`src/rtl/c17_bist_pkg.sv`:
```
// Shared types and constants for the c17 BIST controller: FSM states, LFSR taps, MISR polynomial.
package c17_bist_pkg;

  typedef enum logic [1:0] {
    IDLE  = 2'd0,
    RUN   = 2'd1,
    FLUSH = 2'd2,
    DONE  = 2'd3
  } state_t;

  localparam int          LFSR_W    = 5;
  // Fibonacci x^5+x^3+1: feedback is bit4 ^ bit2, shifted in at bit0
  localparam logic [4:0]  LFSR_TAPS = 5'b10100;
  localparam logic [15:0] MISR_POLY = 16'h1021;

  function automatic logic [LFSR_W-1:0] lfsr_next(input logic [LFSR_W-1:0] v);
    return {v[LFSR_W-2:0], ^(v & LFSR_TAPS)};
  endfunction

endpackage

```
`src/rtl/c17_misr.sv`:
```
// 16-bit MISR compacting the 2-bit c17 response; clr wins over en.
// Latency: one cycle per absorbed word. No backpressure: absorbs whenever en is high.
module c17_misr
  import c17_bist_pkg::*;
(
  input  logic        clk,
  input  logic        rst,
  input  logic        clr,
  input  logic        en,
  input  logic [1:0]  din,
  output logic [15:0] sig
);

  always_ff @(posedge clk) begin
    if (rst || clr) begin
      sig <= '0;
    end else if (en) begin
      sig <= {sig[14:0], 1'b0} ^ (sig[15] ? MISR_POLY : 16'h0000) ^ {14'b0, din};
    end
  end

endmodule

```
`src/rtl/c17_bist_ctrl.sv`:
```
// BIST controller for a c17 core: LFSR patterns out, MISR signature in, pass/fail against golden.
// Latency: NUM_PATTERNS+1 busy cycles then a one-cycle done. No backpressure: start is dropped unless IDLE.
// Optional C17_BIST_CTRL_ZERO_PATTERN_EN appends an all-zero pattern to make the run exhaustive.
module c17_bist_ctrl
  import c17_bist_pkg::*;
#(
  parameter int         NUM_PATTERNS = 31,
  parameter logic [4:0] SEED         = 5'h01
)
(
  input  logic        clk,
  input  logic        rst,
  input  logic        start,
  input  logic [15:0] golden,
  input  logic [1:0]  cut_out,
  output logic [4:0]  cut_in,
  output logic        busy,
  output logic        done,
  output logic        pass,
  output logic [15:0] signature,
  output logic [5:0]  pattern_cnt
);

`ifdef C17_BIST_CTRL_ZERO_PATTERN_EN
  localparam int LAST_CNT = NUM_PATTERNS + 1;
`else
  localparam int LAST_CNT = NUM_PATTERNS;
`endif

  state_t      state, state_nxt;
  logic        accept;
  logic [1:0]  capture_q;
  logic        capture_vld;

  always_ff @(posedge clk) begin
    if (rst) state <= IDLE;
    else     state <= state_nxt;
  end

  always_comb begin
    state_nxt = state;
    accept    = 1'b0;
    busy      = 1'b0;
    done      = 1'b0;
    case (state)
      IDLE: begin
        if (start) begin
          accept    = 1'b1;
          state_nxt = RUN;
        end
      end
      RUN: begin
        busy = 1'b1;
        if (pattern_cnt == 6'(LAST_CNT)) state_nxt = FLUSH;
      end
      FLUSH: begin
        busy      = 1'b1;
        state_nxt = DONE;
      end
      DONE: begin
        done      = 1'b1;
        state_nxt = IDLE;
      end
      default: state_nxt = IDLE;
    endcase
  end

  always_ff @(posedge clk) begin
    if (rst) begin
      cut_in      <= '0;
      pattern_cnt <= '0;
      pass        <= 1'b0;
      capture_q   <= '0;
      capture_vld <= 1'b0;
    end else begin
      // The response to the pattern on cut_in is captured one cycle later, so the
      // last pattern is only absorbed by the MISR on the FLUSH->DONE edge.
      capture_vld <= (state == RUN);
      if (state == RUN || state == FLUSH) capture_q <= cut_out;

      if (accept) begin
        cut_in      <= SEED;
        pattern_cnt <= 6'd1;
        pass        <= 1'b0;
      end else if (state == RUN && state_nxt == RUN) begin
`ifdef C17_BIST_CTRL_ZERO_PATTERN_EN
        if (pattern_cnt == 6'(NUM_PATTERNS)) cut_in <= '0;
        else                                 cut_in <= lfsr_next(cut_in);
`else
        cut_in <= lfsr_next(cut_in);
`endif
        pattern_cnt <= pattern_cnt + 6'd1;
      end

      if (state == DONE) pass <= (signature == golden);
    end
  end

  c17_misr u_misr (
    .clk (clk),
    .rst (rst),
    .clr (accept),
    .en  (capture_vld),
    .din (capture_q),
    .sig (signature)
  );

endmodule

```
`config.mk`:
```
export PLATFORM = asap7
export DESIGN_NAME = c17_bist_ctrl
export DESIGN_NICKNAME = d
export VERILOG_FILES = /design/src/rtl/c17_bist_pkg.sv /design/src/rtl/c17_misr.sv /design/src/rtl/c17_bist_ctrl.sv
export SDC_FILE = /design/constraint.sdc
export NUM_CORES = 1
export LEC_CHECK = 0
export ABC_AREA = 1
export BUFFER_PORTS_ARGS = -buffer_cell BUFx2_ASAP7_75t_R
export CELL_PAD_IN_SITES_DETAIL_PLACEMENT = 1
export CELL_PAD_IN_SITES_GLOBAL_PLACEMENT = 1
export CORE_ASPECT_RATIO = 0.6
export CORE_UTILIZATION = 40
export CORNER = BC
export DETAILED_ROUTE_END_ITERATION = 6
export GPL_ROUTABILITY_DRIVEN = 0
export PLACE_DENSITY = 0.79
export SYNTH_ARGS = -nofsm -noshare
export SYNTH_HDL_FRONTEND = slang
export SYNTH_SLANG_ARGS = --single-unit
```
`constraint.sdc`:
```
# times in ps, capacitances in fF
create_clock -name clk -period 210 [get_ports clk]
set_clock_uncertainty 10 [all_clocks]
set_input_delay 31.5 -clock clk [delete_from_list [all_inputs] [get_ports clk]]
set_output_delay 31.5 -clock clk [all_outputs]
set_load 1 [all_outputs]
```
======== Yosys cells after proc, flatten, opt, wreduce, memory -nomap -nowiden ========
Cells that the tools add are included.
storage, ports and cells
  bits in registers ....................... 33
  latch bits .............................. 0
  bits in writable memories ............... 0
  ROM bits ................................ 0
  input port bits ......................... 21
  output and inout bits ................... 30
  word-level logic and storage cells ...... 41
  memories ................................ 0
cells by class
  $add $sub $neg .......................... 1
  multipliers ............................. 0
  div/mod/pow operators ................... 0
  order comparisons ....................... 0
  equality and inequality tests ........... 6
  shifts and indexed selects .............. 0
  multiplexer cells ....................... 14
  bitwise operators ....................... 2
  reductions and logical operators ........ 9
operators with widths
  kind                                                  count
  equality test 16 bit                                  1
  bitwise XOR 16 bit                                    1
  bitwise XOR 16 x 2 -> 16 bit                          1
  two-way mux 13 bit                                    1
  two-way mux 1 bit                                     10
  one-hot mux 2 bit (4 select lines)                    1
  adder 6 x 1 -> 6 bit (second input constant)          1
  equality test 6 x 5 -> 1 bit (second input constant)  1
  parity 5 bit                                          1
  equality test 2 x 1 -> 1 bit (second input constant)  2
  equality test 2 bit (second input constant)           2
  two-way mux 2 bit                                     2
  nonzero test 2 bit                                    2
  OR reduction 2 bit                                    2
  zero test 2 bit                                       1
  logical OR 1 bit                                      2
  logical AND 1 bit                                     1

======== Depth between registers and ports, before layout ========
Gate-level depths: netlist of run 1.
  word-level depth ........................ 7
  gate-level depth with buffers ........... 7
  depth with buffers taken out ............ 7

======== Hierarchy ========
Synthesis of run 1 repeated with hierarchy kept, for this count alone.
unflattened totals
  cells, all modules ...................... 237
  area, all modules ....................... 28.198 µm²
by module, submodules not included
  module         times used  cells each  area an instance (µm²)  seq. area each (µm²)
  c17_bist_ctrl  1           147         16.694                  4.957
  c17_misr       1           90          11.504                  4.666

======== Worst setup path after synthesis of run 1 ========
OpenSTA, ideal clock, no wires.
  kind .................................... register to register
  start point ............................. register pattern_cnt[3]
  end point ............................... register pattern_cnt[1]
  setup time .............................. 15.1 ps
  arrival ................................. 166.8 ps
  required time ........................... 184.9 ps
  slack ................................... 18.1 ps
  cell stages (with the launch flop) ...... 8
  buffers on the path ..................... 0
  period minus slack after synthesis ...... 191.9 ps
  cell sequence ........................... DFFHQNx1 > INVx4 > AND3x1 > NAND2x1 > OAI21x1 > INVx6 > AO21x2 > NOR2x2
between the ends
  word-level cells in the longest chain between the ends .. 5
ends and longest elaborated chain
  what                                line                 text
  start: declaration                  c17_bist_ctrl.sv:21  output logic [5:0] pattern_cnt
  start signal: assignment            c17_bist_ctrl.sv:92  pattern_cnt <= pattern_cnt + 6'd1;
  equality test 6 x 5 -> 1 bit        c17_bist_ctrl.sv:54  if (pattern_cnt == 6'(LAST_CNT)) state_nxt = FLUSH;
  two-way mux 2 bit                   c17_bist_ctrl.sv:54
  one-hot mux 2 bit (4 select lines)  c17_bist_ctrl.sv:45  case (state)
  equality test 2 x 1 -> 1 bit        c17_bist_ctrl.sv:85  end else if (state == RUN && state_nxt == RUN) begin
  logical AND 1 bit                   c17_bist_ctrl.sv:85
No other way between the ends.
A chain may end at the register's enable or synchronous reset.

======== Worst setup path after layout of run 1 ========
  start point ............................. register state[0]
  end point ............................... output port busy
between the ends
  word-level cells in the longest chain between the ends .. 3
  elaborated cells on any way between the ends .. 4
  those cells by class .................... eq/ne: 2; mux: 1; reduce/logical: 1
ends and longest elaborated chain
  what                                                                 line                 text
  start: declaration                                                   c17_bist_ctrl.sv:30  state_t state, state_nxt;
  start signal: assignment                                             c17_bist_ctrl.sv:37  else state <= state_nxt;
  equality test 2 x 1 -> 1 bit or equality test 2 bit (tied branches)  c17_bist_ctrl.sv:45
  OR reduction 2 bit (no line) (*)                                     --
  two-way mux 1 bit (*)                                                c17_bist_ctrl.sv:45
  end: declaration                                                     c17_bist_ctrl.sv:17  output logic busy,
Every way passes the cells marked *; elsewhere a longest branch is shown, timed or not.

==> summary.txt, run 1 <==
Outcome
  • Outcome: finished, final reports clean

Synthesis
  • Synth Register Bits: 33
  • Post-synth top area share: 36.83%
  • Top FF cell, synth: DFFHQNx1
  • Avg Inst Size Synth: around 0.12 sq um
  • Synth Net Count: 239
  • Post-synth cell types: 27
  • Post-synth ARST share: 0%
  • Fraction of the yosys area taken by sequential cells: roughly 37%
  • Syn Inst Count: 218
  • YS warnings: 1
  • Synthesized cell area: 26.13 sq um
  • Ranking of synthesized cells by area: DFFHQNx1, AO21x1, NAND2x1
  • Synth area leader: DFFHQNx1

Final layout
  • Most frequent cells in the layout: BUFx2, INVx1, DFFHQNx1
  • Final nets: 302
  • Design area: 32.29 sq um
  • Multi-input gate area: approximately 14 sq um
  • Layout filler cell count: 489
  • Most common cell after layout, fill and taps aside: BUFx2
  • N_diodes: 0
  • Area delta synth->final: 23.61%
  • Fraction of layout cells with a size suffix above 1: 38.30%
  • Seq. cell area: roughly 9.7 sq um

Global route
  • Vias in the first global route: 1810
  • GR Util M4: under 10%
  • M3 Usage GRT: 9.809%
  • Overall routing resource usage: ~6.5%
  • Largest net degree at the start of global routing: 19
  • First-pass GRT wire length: 827 um
  • Most used routing layer: M2
  • Grt M2 use: around 17%
  • Final global-route overflow total: 0

Timing
  • Slew margin rel.: 76.78%
  • Final setup TNS: 0 ps
  • Slew Limit Fails: 0
  • Period utilization: 96.02%
  • Fmax: 4.959 GHz
  • Final setup violation count: 0
  • Worst-Margin Slew: 74.31 ps
  • Final hold violation count: 0
  • Final worst path period need: approximately 200 ps

Power and ir drop
  • Seq pwr share: between 50% and 60%
  • Cell internal pwr: ~340 uW
  • Switching Share: 28.01%
  • Worst vdd ir: 5851 uV
  • P_sw: 131.8 uW
  • Part of the power in combinational logic: 18.5%
  • Clock power frac: 27.4%
  • Leak: 20.23 nW
  • Pwr per Cell Area: 14570 mW/mm^2

Worst hold path
  • Worst Hold Class: input port to register

Floorplanning
  • Die Area: 102.7 sq um
  • Die Y: 8.260 um
  • Die width: between 10 and 15 um
  • CORE AREA: 61.59 sq um
  • I/O pin cnt: 51
  • Rows: 22
  • Starting Density: between 40% and 50%

Setup path
  • Worst-path fanout max: 4
  • CP Data Required Time: 169 ps
  • CP arrival: 160 ps
  • CP Launch Type: register
  • Worst setup EP type: output port
  • Kind of critical path: register to output port

Clocking
  • Worst-case clock buffer depth: 2
  • Total CTS buffers: 5
  • CTS tree: done
  • Htree depth: 2
  • Root Buffer: BUFx2
  • Clock slew at reported path FFs: 23 ps
  • Worst skew pair latency: 37 ps
  • Clock Sinks: 33

Run
  • Maxcap violations: 0

Routing
  • Antenna violation net count after detailed routing: 0
  • Drt first-iter violations: 86
  • Detailed Routing Iterations Pass 1: 2
  • WL/cell: 1.598 um
  • Residual DRC: 0
  • Drt via density: 5.810
  • DRT Wirelength: 521 um
  • Vias: 1894

Place
  • Placed Instance Area: about 31 sq um
  • Post-DP HPWL: 425.8 um
  • # port buffers: 50
==> flip-flops by register name, indices dropped and copies added, names as in the netlist <==
name	cells
u_misr.sig	16
pattern_cnt	6
cut_in	5
capture_q	2
state	2
capture_vld	1
pass	1
==> stage by stage <==
stage / hold WS [ps] / setup slack, ps / utilization, % / cells / total power, mW
after detailed placement: 26.56 / 26.84 / 50.76 / 313 / 0.3491
after floorplan: 16.23 / 18.06 / - / 218 / 0.3225
after global routing: 1.270 / -0.8109 / 52.44 / 326 / 0.4853
after CTS: 2.223 / 0.1132 / 51.82 / 322 / 0.4713
final: 2.542 / 8.351 / 52.44 / 326 / 0.4705
after global placement: 25.78 / 29.59 / 50.76 / 313 / 0.3485
==> power groups by stage <==
stage / clock, mW / sequential, mW / combinational [mW]
floorplan: 0 / 0.262 / 0.0609
global placement: 0 / 0.264 / 0.0846
detailed placement: 0 / 0.264 / 0.0853
CTS: 0.131 / 0.254 / 0.0859
global route: 0.139 / 0.255 / 0.0917
finish: 0.129 / 0.254 / 0.0871
==> cell type report <==
| class | instances | share of cell area, % |
|---|---|---|
| Timing Repair Buffer | 60 | 14.13 |
| Tap cell | 44 | 3.973 |
| Multi-Input combinational cell | 137 | 43.75 |
| Sequential cell | 33 | 29.89 |
| Clock buffer | 8 | 1.806 |
| Inverter | 44 | 6.456 |
==> timing repair <==
action | in CTS | in global routing
setup buffers | 0 | 4
setup endpoints to repair | 0 | 1
resized for setup | 0 | 2
endpoints found under the hold margin | 2 | 0
hold buffers | 1 | 0
==> metal layers <==
metal  wire length, um  share of wire (%)
M2                 252                 48
M5                  24                4.6
M4                  42                8.1
M6                   0                  0
M7                   0                  0
M3                 202                 39
==> critical path, stage by stage, from the launching register on <==
cell      delay, ps
DFFHQNx2         51
INVx1            14
NOR2x1           10
INVx1            18
NAND2x1          13
BUFx2            17
==> cells in the mapped netlist, types with 2 or more instances <==
library cell / count
AND3x1: 3
DFFHQNx1: 33
INVx1: 40
NAND2x1: 26
OA21x2: 2
AO21x1: 27
AND2x2: 12
BUFx2: 4
NOR3x1: 2
NOR2x1: 22
XNOR2x2: 2
OAI21x1: 5
OA211x2: 6
AOI22x1: 3
NAND3x1: 2
XOR2x2: 8
AOI21x1: 11
==> final timing paths <==
check,to,from,slack (ps),cells past startpoint
hold / removal,pattern_cnt[0]$_SDFFE_PP0P_,rst,3,3
setup reg to reg,pattern_cnt[1]$_SDFFE_PP0P_,pattern_cnt[3]$_SDFFE_PP0P_,29,7
hold reg to reg,cut_in[1]$_SDFFE_PP0P_,cut_in[0]$_SDFFE_PP0P_,27,1
setup / recovery,busy,state[0]$_SDFF_PP0_,8,5
==> cells by family after synthesis <==
kind of cell | share of synthesized area (%)
AOI/OAI and AO/OA | 23.27
xor gates and xnor gates | 6.138
buffers and inverters | 9.096
DFF | 36.83
and+or+nand+nor | 24.67
Note: power is estimated with default switching activity, not from simulation.
==> inputs of run 2 (changes only) <==
--- a/config.mk
+++ b/config.mk
@@ -10,11 +10,11 @@
 export CELL_PAD_IN_SITES_DETAIL_PLACEMENT = 1
 export CELL_PAD_IN_SITES_GLOBAL_PLACEMENT = 1
 export CORE_ASPECT_RATIO = 0.6
-export CORE_UTILIZATION = 40
+export CORE_UTILIZATION = 41
 export CORNER = BC
 export DETAILED_ROUTE_END_ITERATION = 6
 export GPL_ROUTABILITY_DRIVEN = 0
-export PLACE_DENSITY = 0.79
+export PLACE_DENSITY = 0.81
 export SYNTH_ARGS = -nofsm -noshare
 export SYNTH_HDL_FRONTEND = slang
 export SYNTH_SLANG_ARGS = --single-unit
==> run 2 against run 1 <==
Compared with the run above: die area is 2.0% lower; non-clock buffer count is 2 lower; sequential cell count stayed put; final area is 0.50% lower; combinational power is 0.5% higher; clock power is 9% higher; worst setup slack better by 1.2 ps; clock-buffer cell count is 2 lower; highest routed layer unchanged.
==> summary.txt, run 2 (synthesized netlist as in run 1, its figures left out) <==
Outcome
  • Outcome: finished, final reports clean (unchanged)

Routing
  • DRT Wirelength: 523 um (was 521 um)
  • Routed length on M2: 242 um (was 252 um)
  • WL/cell: 1.624 um (was 1.598 um)
  • Antenna violation net count after detailed routing: 0 (unchanged)
  • Residual DRC: 0 (unchanged)
  • Detailed Routing Iterations Pass 1: 2 (unchanged)
  • Vias: 1897 (was 1894)
  • M3 wire len: 199 um (was 202 um)
  • Drt first-iter violations: 28 (was 86)
  • Routed M4 length: 52 um (was 42 um)
  • Drt via density: 5.891 (was 5.810)

Setup path
  • Worst setup EP type: output port (unchanged)
  • Worst-path fanout max: 4 (unchanged)
  • Kind of critical path: register to output port (unchanged)
  • Worst path top cell family by delay: flip-flops (unchanged)
  • Critical path cell sequence: INVx1 -> NOR2x1 -> INVx1 -> NAND2x1 -> BUFx2 (unchanged)
  • CP Launch Type: register (unchanged)
  • Buf+Inv Stages, Crit Path: 3 (unchanged)
  • CP peak stage delay: 50 ps (was 51 ps)
  • CP Data Required Time: 169 ps (about the same)
  • CP dominant cell by count: INVx1 (unchanged)
  • Slowest cell on crit path: DFFHQNx2 (unchanged)
  • CP arrival: 159 ps (was 160 ps)

Floorplanning
  • I/O pin cnt: 51 (unchanged)
  • Die Area: 100.7 sq um (was 102.7 sq um)
  • Die Y: 8.183 um (was 8.260 um)
  • Starting Density: 42.87% (was 42.42%)
  • Rows: 22 (unchanged)
  • CORE AREA: 60.94 sq um (was 61.59 sq um)
  • Die width: 12.31 um (was 12.43 um)

Clocking
  • Worst skew pair latency: 37 ps (about the same)
  • Clock Sinks: 33 (unchanged)
  • Worst-case clock buffer depth: 2 (unchanged)
  • CTS tree: done (unchanged)
  • Total CTS buffers: 5 (unchanged)
  • Clock slew at reported path FFs: 22 ps (was 23 ps)
  • Root Buffer: BUFx2 (unchanged)
  • Htree depth: 2 (unchanged)

Power and ir drop
  • Pwr per Cell Area: 14970 mW/mm^2 (was 14570 mW/mm^2)
  • Part of the power in combinational logic: 18.2% (was 18.5%)
  • Leak: 20.10 nW (was 20.23 nW)
  • P_sw: 129.0 uW (was 131.8 uW)
  • Cell internal pwr: 352.0 uW (was 338.7 uW)
  • Worst vdd ir: 6053 uV (was 5851 uV)
  • Seq pwr share: 52.6% (was 54.0%)
  • Switching Share: 26.82% (was 28.01%)
  • Clock power frac: 29.2% (was 27.4%)
  • Total power draw: 481.0 uW (was 470.5 uW)

Final layout
  • Max reg flops: 16 (unchanged)
  • Final nets: 300 (was 302)
  • Final design utilization: 52.73% (was 52.44%)
  • N_diodes: 0 (unchanged)
  • Biggest regs: u_misr.sig (16), pattern_cnt (6), cut_in (5) (unchanged)
  • Area delta synth->final: 22.99% (was 23.61%)
  • Fraction of layout cells with a size suffix above 1: 37.41% (was 38.30%)
  • Layout filler cell count: 482 (was 489)
  • Final Non-Filler Cells: 322 (was 326)
  • Biggest register: u_misr.sig (unchanged)
  • Most frequent cells in the layout: BUFx2, INVx1, DFFHQNx1 (unchanged)
  • Most common cell after layout, fill and taps aside: BUFx2 (unchanged)

Timing
  • Period utilization: 95.44% (was 96.02%)
  • Fmax: 4.989 GHz (was 4.959 GHz)
  • Slew Limit Fails: 0 (unchanged)
  • Final hold violation count: 0 (unchanged)
  • Final worst path period need: 200.4 ps (was 201.6 ps)
  • Final setup TNS: 0 ps (unchanged)
  • Slew margin rel.: 85.21% (was 76.78%)
  • RSZ-0062 raised after global routing: no
  • Final setup violation count: 0 (unchanged)
  • Worst-Margin Slew: 47.32 ps (was 74.31 ps)

Worst hold path
  • Worst Hold Class: input port to register (unchanged)

Place
  • # port buffers: 50 (unchanged)
  • Post-DP HPWL: 432.1 um (was 425.8 um)
  • Placed Instances: 312 (was 313)

Run
  • Maxcap violations: 0 (unchanged)

Global route
  • First-pass GRT wire length: 838 um (was 827 um)
  • Vias in the first global route: 1883 (was 1810)
  • Overall routing resource usage: 6.611% (was 6.467%)
  • Final global-route overflow total: 0 (unchanged)
  • Largest net degree at the start of global routing: 20 (was 19)
==> run 2: changes by cell type in the layout (fill, tap and decap cells not counted), sizes merged <==
cell,change
BUF,-4
==> run 2: metal layers <==
| metal | share of wire (%) | global-route usage, % | vias to the layer above |
|---|---|---|---|
| M1 | - | - | 803 |
| M2 | 46 | 16.12 | 966 |
| M3 | 38 | 10.52 | 96 |
| M4 | 9.9 | 3.395 | 32 |
| M5 | 5.4 | 2.741 | 0 |
| M6 | 0 | 0 | 0 |
| M7 | 0 | 0 | - |
==> run 2: timing repair <==
item	in CTS	in global routing
setup endpoints to repair	1	1
gates resized for setup	1	1
cloned	0	0
pin swaps	0	0
setup buffers	0	3
hold endpoints to repair	2	0
hold buffers	1	0
==> run 2: power by group through the flow <==
stage / Clock (mW) / Sequential (mW) / Combinational [mW]
floorplan: 0 / 0.262 / 0.0609
global placement: 0 / 0.262 / 0.0850
detailed placement: 0 / 0.263 / 0.0858
CTS: 0.143 / 0.253 / 0.0864
global route: 0.149 / 0.253 / 0.0921
finish: 0.141 / 0.253 / 0.0875
==> run 2: worst register-to-register path, stage delays in order (launching register included) <==
cell and delay [ps]:
DFFHQNx2 50, BUFx3 19, NAND3x1 20, AND2x4 27, INVx1 26, AO21x1 24
AOI21x1 10
==> run 2: cell type report <==
cell class | instances | area (sq um) | area share (%)
Clock buffer | 6 | 0.5978 | 1.860
Inverter | 44 | 2.085 | 6.488
Tap cell | 44 | 1.283 | 3.993
Sequential cell | 33 | 9.652 | 30.04
Timing Repair Buffer | 58 | 4.389 | 13.66
Multi-Input combinational cell | 137 | 14.13 | 43.97
==> run 2: worst paths after layout <==
path                     startpoint  slack (ps)  depth (start not counted)                      to
min reg2reg  cut_in[0]$_SDFFE_PP0P_          26                          1  cut_in[1]$_SDFFE_PP0P_
max reg2reg     state[1]$_SDFF_PP0_          17                          6  cut_in[4]$_SDFFE_PP0P_
max             state[0]$_SDFF_PP0_          10                          5                    busy
min                             rst           3                          3  cut_in[0]$_SDFFE_PP0P_
==> run 2: per-stage QoR <==
stage | setup WS (ps) | instance area [sq um] | hold slack, ps
after floorplan | 18.06 | 26.13 | 16.23
after global placement | 24.50 | 31.17 | 25.72
after detailed placement | 20.11 | 31.17 | 26.11
after CTS | 1.944 | 31.86 | 2.490
after global routing | 1.995 | 32.13 | 1.603
final | 9.568 | 32.13 | 3.331
==> inputs of run 3 (changes only) <==
--- a/config.mk
+++ b/config.mk
@@ -14,6 +14,7 @@
 export CORNER = BC
 export DETAILED_ROUTE_END_ITERATION = 6
 export GPL_ROUTABILITY_DRIVEN = 0
+export GPL_TIMING_DRIVEN = 0
 export PLACE_DENSITY = 0.81
 export SYNTH_ARGS = -nofsm -noshare
 export SYNTH_HDL_FRONTEND = slang
==> constraint.sdc (replaced) <==
# times in ps, capacitances in fF
create_clock -name clk -period 230 [get_ports clk]
set_clock_uncertainty 10 [all_clocks]
set_input_delay 34.5 -clock clk [delete_from_list [all_inputs] [get_ports clk]]
set_output_delay 34.5 -clock clk [all_outputs]
set_load 1 [all_outputs]
==> run 3 against run 2 <==
Compared with the run above: sequential share of layout area increased by 0.073 points; non-clock buffer count down 3; combinational power shrank 12%; clock power up 9.9%; largest power group unchanged; highest routed layer unchanged; largest cell class unchanged.
==> summary.txt, run 3 (synthesized netlist as in run 1, its figures left out) <==
Outcome
  • Outcome: finished, final reports clean (unchanged)

Final layout
  • Biggest regs: u_misr.sig (16), pattern_cnt (6), cut_in (5) (unchanged)
  • Most common cell after layout, fill and taps aside: BUFx2 (unchanged)
  • Fraction of layout cells with a size suffix above 1: 36.46% (was 37.41%)
  • Biggest register: u_misr.sig (unchanged)
  • Final Non-Filler Cells: 321 (was 322)
  • Max reg flops: 16 (unchanged)
  • Area delta synth->final: 22.32% (was 22.99%)
  • Design area: 31.96 sq um (was 32.13 sq um)
  • Layout filler cell count: 461 (was 482)
  • N_diodes: 0 (unchanged)
  • Final nets: 297 (was 300)
  • Most frequent cells in the layout: BUFx2, INVx1, DFFHQNx1 (unchanged)

Timing
  • Final WS setup: 17.72 ps (was 9.568 ps)
  • Worst-Margin Slew: 81.56 ps (was 47.32 ps)
  • RSZ-0062 raised after global routing: no (unchanged)
  • Fmax: 4.711 GHz
  • Final worst path period need: about 210 ps
  • Slew margin rel.: 74.51% (was 85.21%)
  • Slew Limit Fails: 0 (unchanged)
  • Final setup TNS: 0 ps (unchanged)
  • Final setup violation count: 0 (unchanged)
  • Final hold violation count: 0 (unchanged)
  • Period utilization: a little over 90%

Setup path
  • Slowest cell on crit path: DFFHQNx1 (was DFFHQNx2)
  • WP depth: 5 (unchanged)
  • Critical path cell sequence: INVx1 -> NOR2x1 -> INVx1 -> NAND2x1 -> BUFx2 (unchanged)
  • CP arrival: 168 ps (was 159 ps)
  • Worst-path fanout max: 5 (was 4)
  • Buf+Inv Stages, Crit Path: 3 (unchanged)
  • FF-to-FF path depth: 7 (was 6)
  • Worst path top cell family by delay: flip-flops (unchanged)
  • Kind of critical path: register to output port (unchanged)
  • CP Launch Type: register (unchanged)
  • CP peak stage delay: 54 ps (was 50 ps)
  • CP dominant cell by count: INVx1 (unchanged)
  • CP Data Required Time: 186 ps (was 169 ps)
  • Worst setup EP type: output port (unchanged)

Global route
  • Vias in the first global route: 1893 (was 1883)
  • Overall routing resource usage: 6.735% (was 6.611%)
  • Largest net degree at the start of global routing: 11 (was 20)
  • Final global-route overflow total: 0 (unchanged)
  • First-pass GRT wire length: 841 um (was 838 um)

Clocking
  • Clock Sinks: 33 (unchanged)
  • Total CTS buffers: 5 (unchanged)
  • Clock slew at reported path FFs: 24 ps (was 22 ps)
  • Worst-case clock buffer depth: 2 (unchanged)
  • CTS tree: done (unchanged)
  • Htree depth: 2 (unchanged)
  • Root Buffer: BUFx2 (unchanged)
  • Worst skew pair latency: 38 ps (was 37 ps)

Routing
  • Drt first-iter violations: 19 (was 28)
  • M3 wire len: 205 um (was 199 um)
  • DRT Wirelength: 527 um (was 523 um)
  • Residual DRC: 0 (unchanged)
  • Vias: 1874 (was 1897)
  • Routed M4 length: 44 um (was 52 um)
  • Antenna violation net count after detailed routing: 0 (unchanged)
  • Routed length on M2: 251 um (was 242 um)
  • WL/cell: 1.642 um (was 1.624 um)
  • Drt via density: 5.838 (was 5.891)
  • Detailed Routing Iterations Pass 1: 2 (unchanged)

Floorplanning
  • Die Y: 8.183 um (unchanged)
  • I/O pin cnt: 51 (unchanged)
  • Rows: 22 (unchanged)
  • Die width: 12.31 um (unchanged)
  • CORE AREA: 60.94 sq um (unchanged)
  • Starting Density: 42.87% (unchanged)
  • Die Area: 100.7 sq um (unchanged)

Place
  • Placed Instance Area: 31.06 sq um (was 31.17 sq um)
  • Placed Instances: 312 (unchanged)
  • # port buffers: 50 (unchanged)
  • Pre-CTS setup slack: 26.06 ps (was 20.11 ps)
  • Post-DP HPWL: 444.2 um (was 432.1 um)

Worst hold path
  • Hold Path Cell Cnt: 3 (unchanged)
  • Worst Hold Class: input port to register (unchanged)

Power and ir drop
  • Total power draw: 462.5 uW (was 481.0 uW)
  • Leak: 19.59 nW (was 20.10 nW)
  • Worst vdd ir: 5254 uV (was 6053 uV)
  • Pwr per Cell Area: 14470 mW/mm^2 (was 14970 mW/mm^2)

Run
  • Maxcap violations: 0 (unchanged)
==> run 3: changes by cell type in the layout (fill, tap and decap cells not counted), sizes merged <==
| cell | change |
|---|---|
| BUF | -1 |
==> run 3: repair_timing <==
item	in CTS	in global routing
gates resized for setup	0	0
hold buffers	1	0
hold endpoints to repair	2	0
setup buffers	0	0
==> run 3: layer usage <==
metal	vias up	global-route usage [%]	share of wire [%]
M4	34	3.395	8.3
M5	0	2.531	4.7
M7	-	0	0
M1	799	-	-
M6	0	0	0
M2	956	16.85	48
M3	85	10.62	39
==> run 3: power breakdown <==
group          internal (mW)  switching [mW]  total (mW)
sequential             0.224         0.00663       0.231
clock                 0.0792          0.0753       0.155
combinational         0.0359          0.0413      0.0773
total                  0.339           0.123       0.463
==> run 3: worst min-delay path, delay by kind of cell <==
family | cells | cell delay, ps
AOI/OAI and AO/OA | 1 | 6
buffers and inverters | 2 | 25
==> run 3: final timing paths <==
path | from | endpoint | slack (ps)
worst min-delay path | rst | cut_in[0]$_SDFFE_PP0P_ | 6
worst max register to register | pattern_cnt[3]$_SDFFE_PP0P_ | pattern_cnt[1]$_SDFFE_PP0P_ | 26
worst min register to register | cut_in[0]$_SDFFE_PP0P_ | cut_in[1]$_SDFFE_PP0P_ | 26
worst max-delay path | state[1]$_SDFF_PP0_ | busy | 18
==> run 3: final cells by class <==
cell class / instances / area, sq um / area share, %
plain buffers: 4 / 0.2916 / 0.9124
clock buffers: 8 / 0.8311 / 2.600
inverters: 44 / 2.085 / 6.524
multi-input cells: 137 / 14.13 / 44.21
flip-flops and latches: 33 / 9.623 / 30.11
well taps: 44 / 1.283 / 4.015
repair buffers: 51 / 3.718 / 11.63
==> run 3: through the flow <==
stage,hold slack (ps),util [%]
finish,5.564,52.44
global route,3.932,52.44
CTS,4.916,52.44
detailed placement,25.92,50.96
global placement,25.66,50.96
floorplan,19.23,-
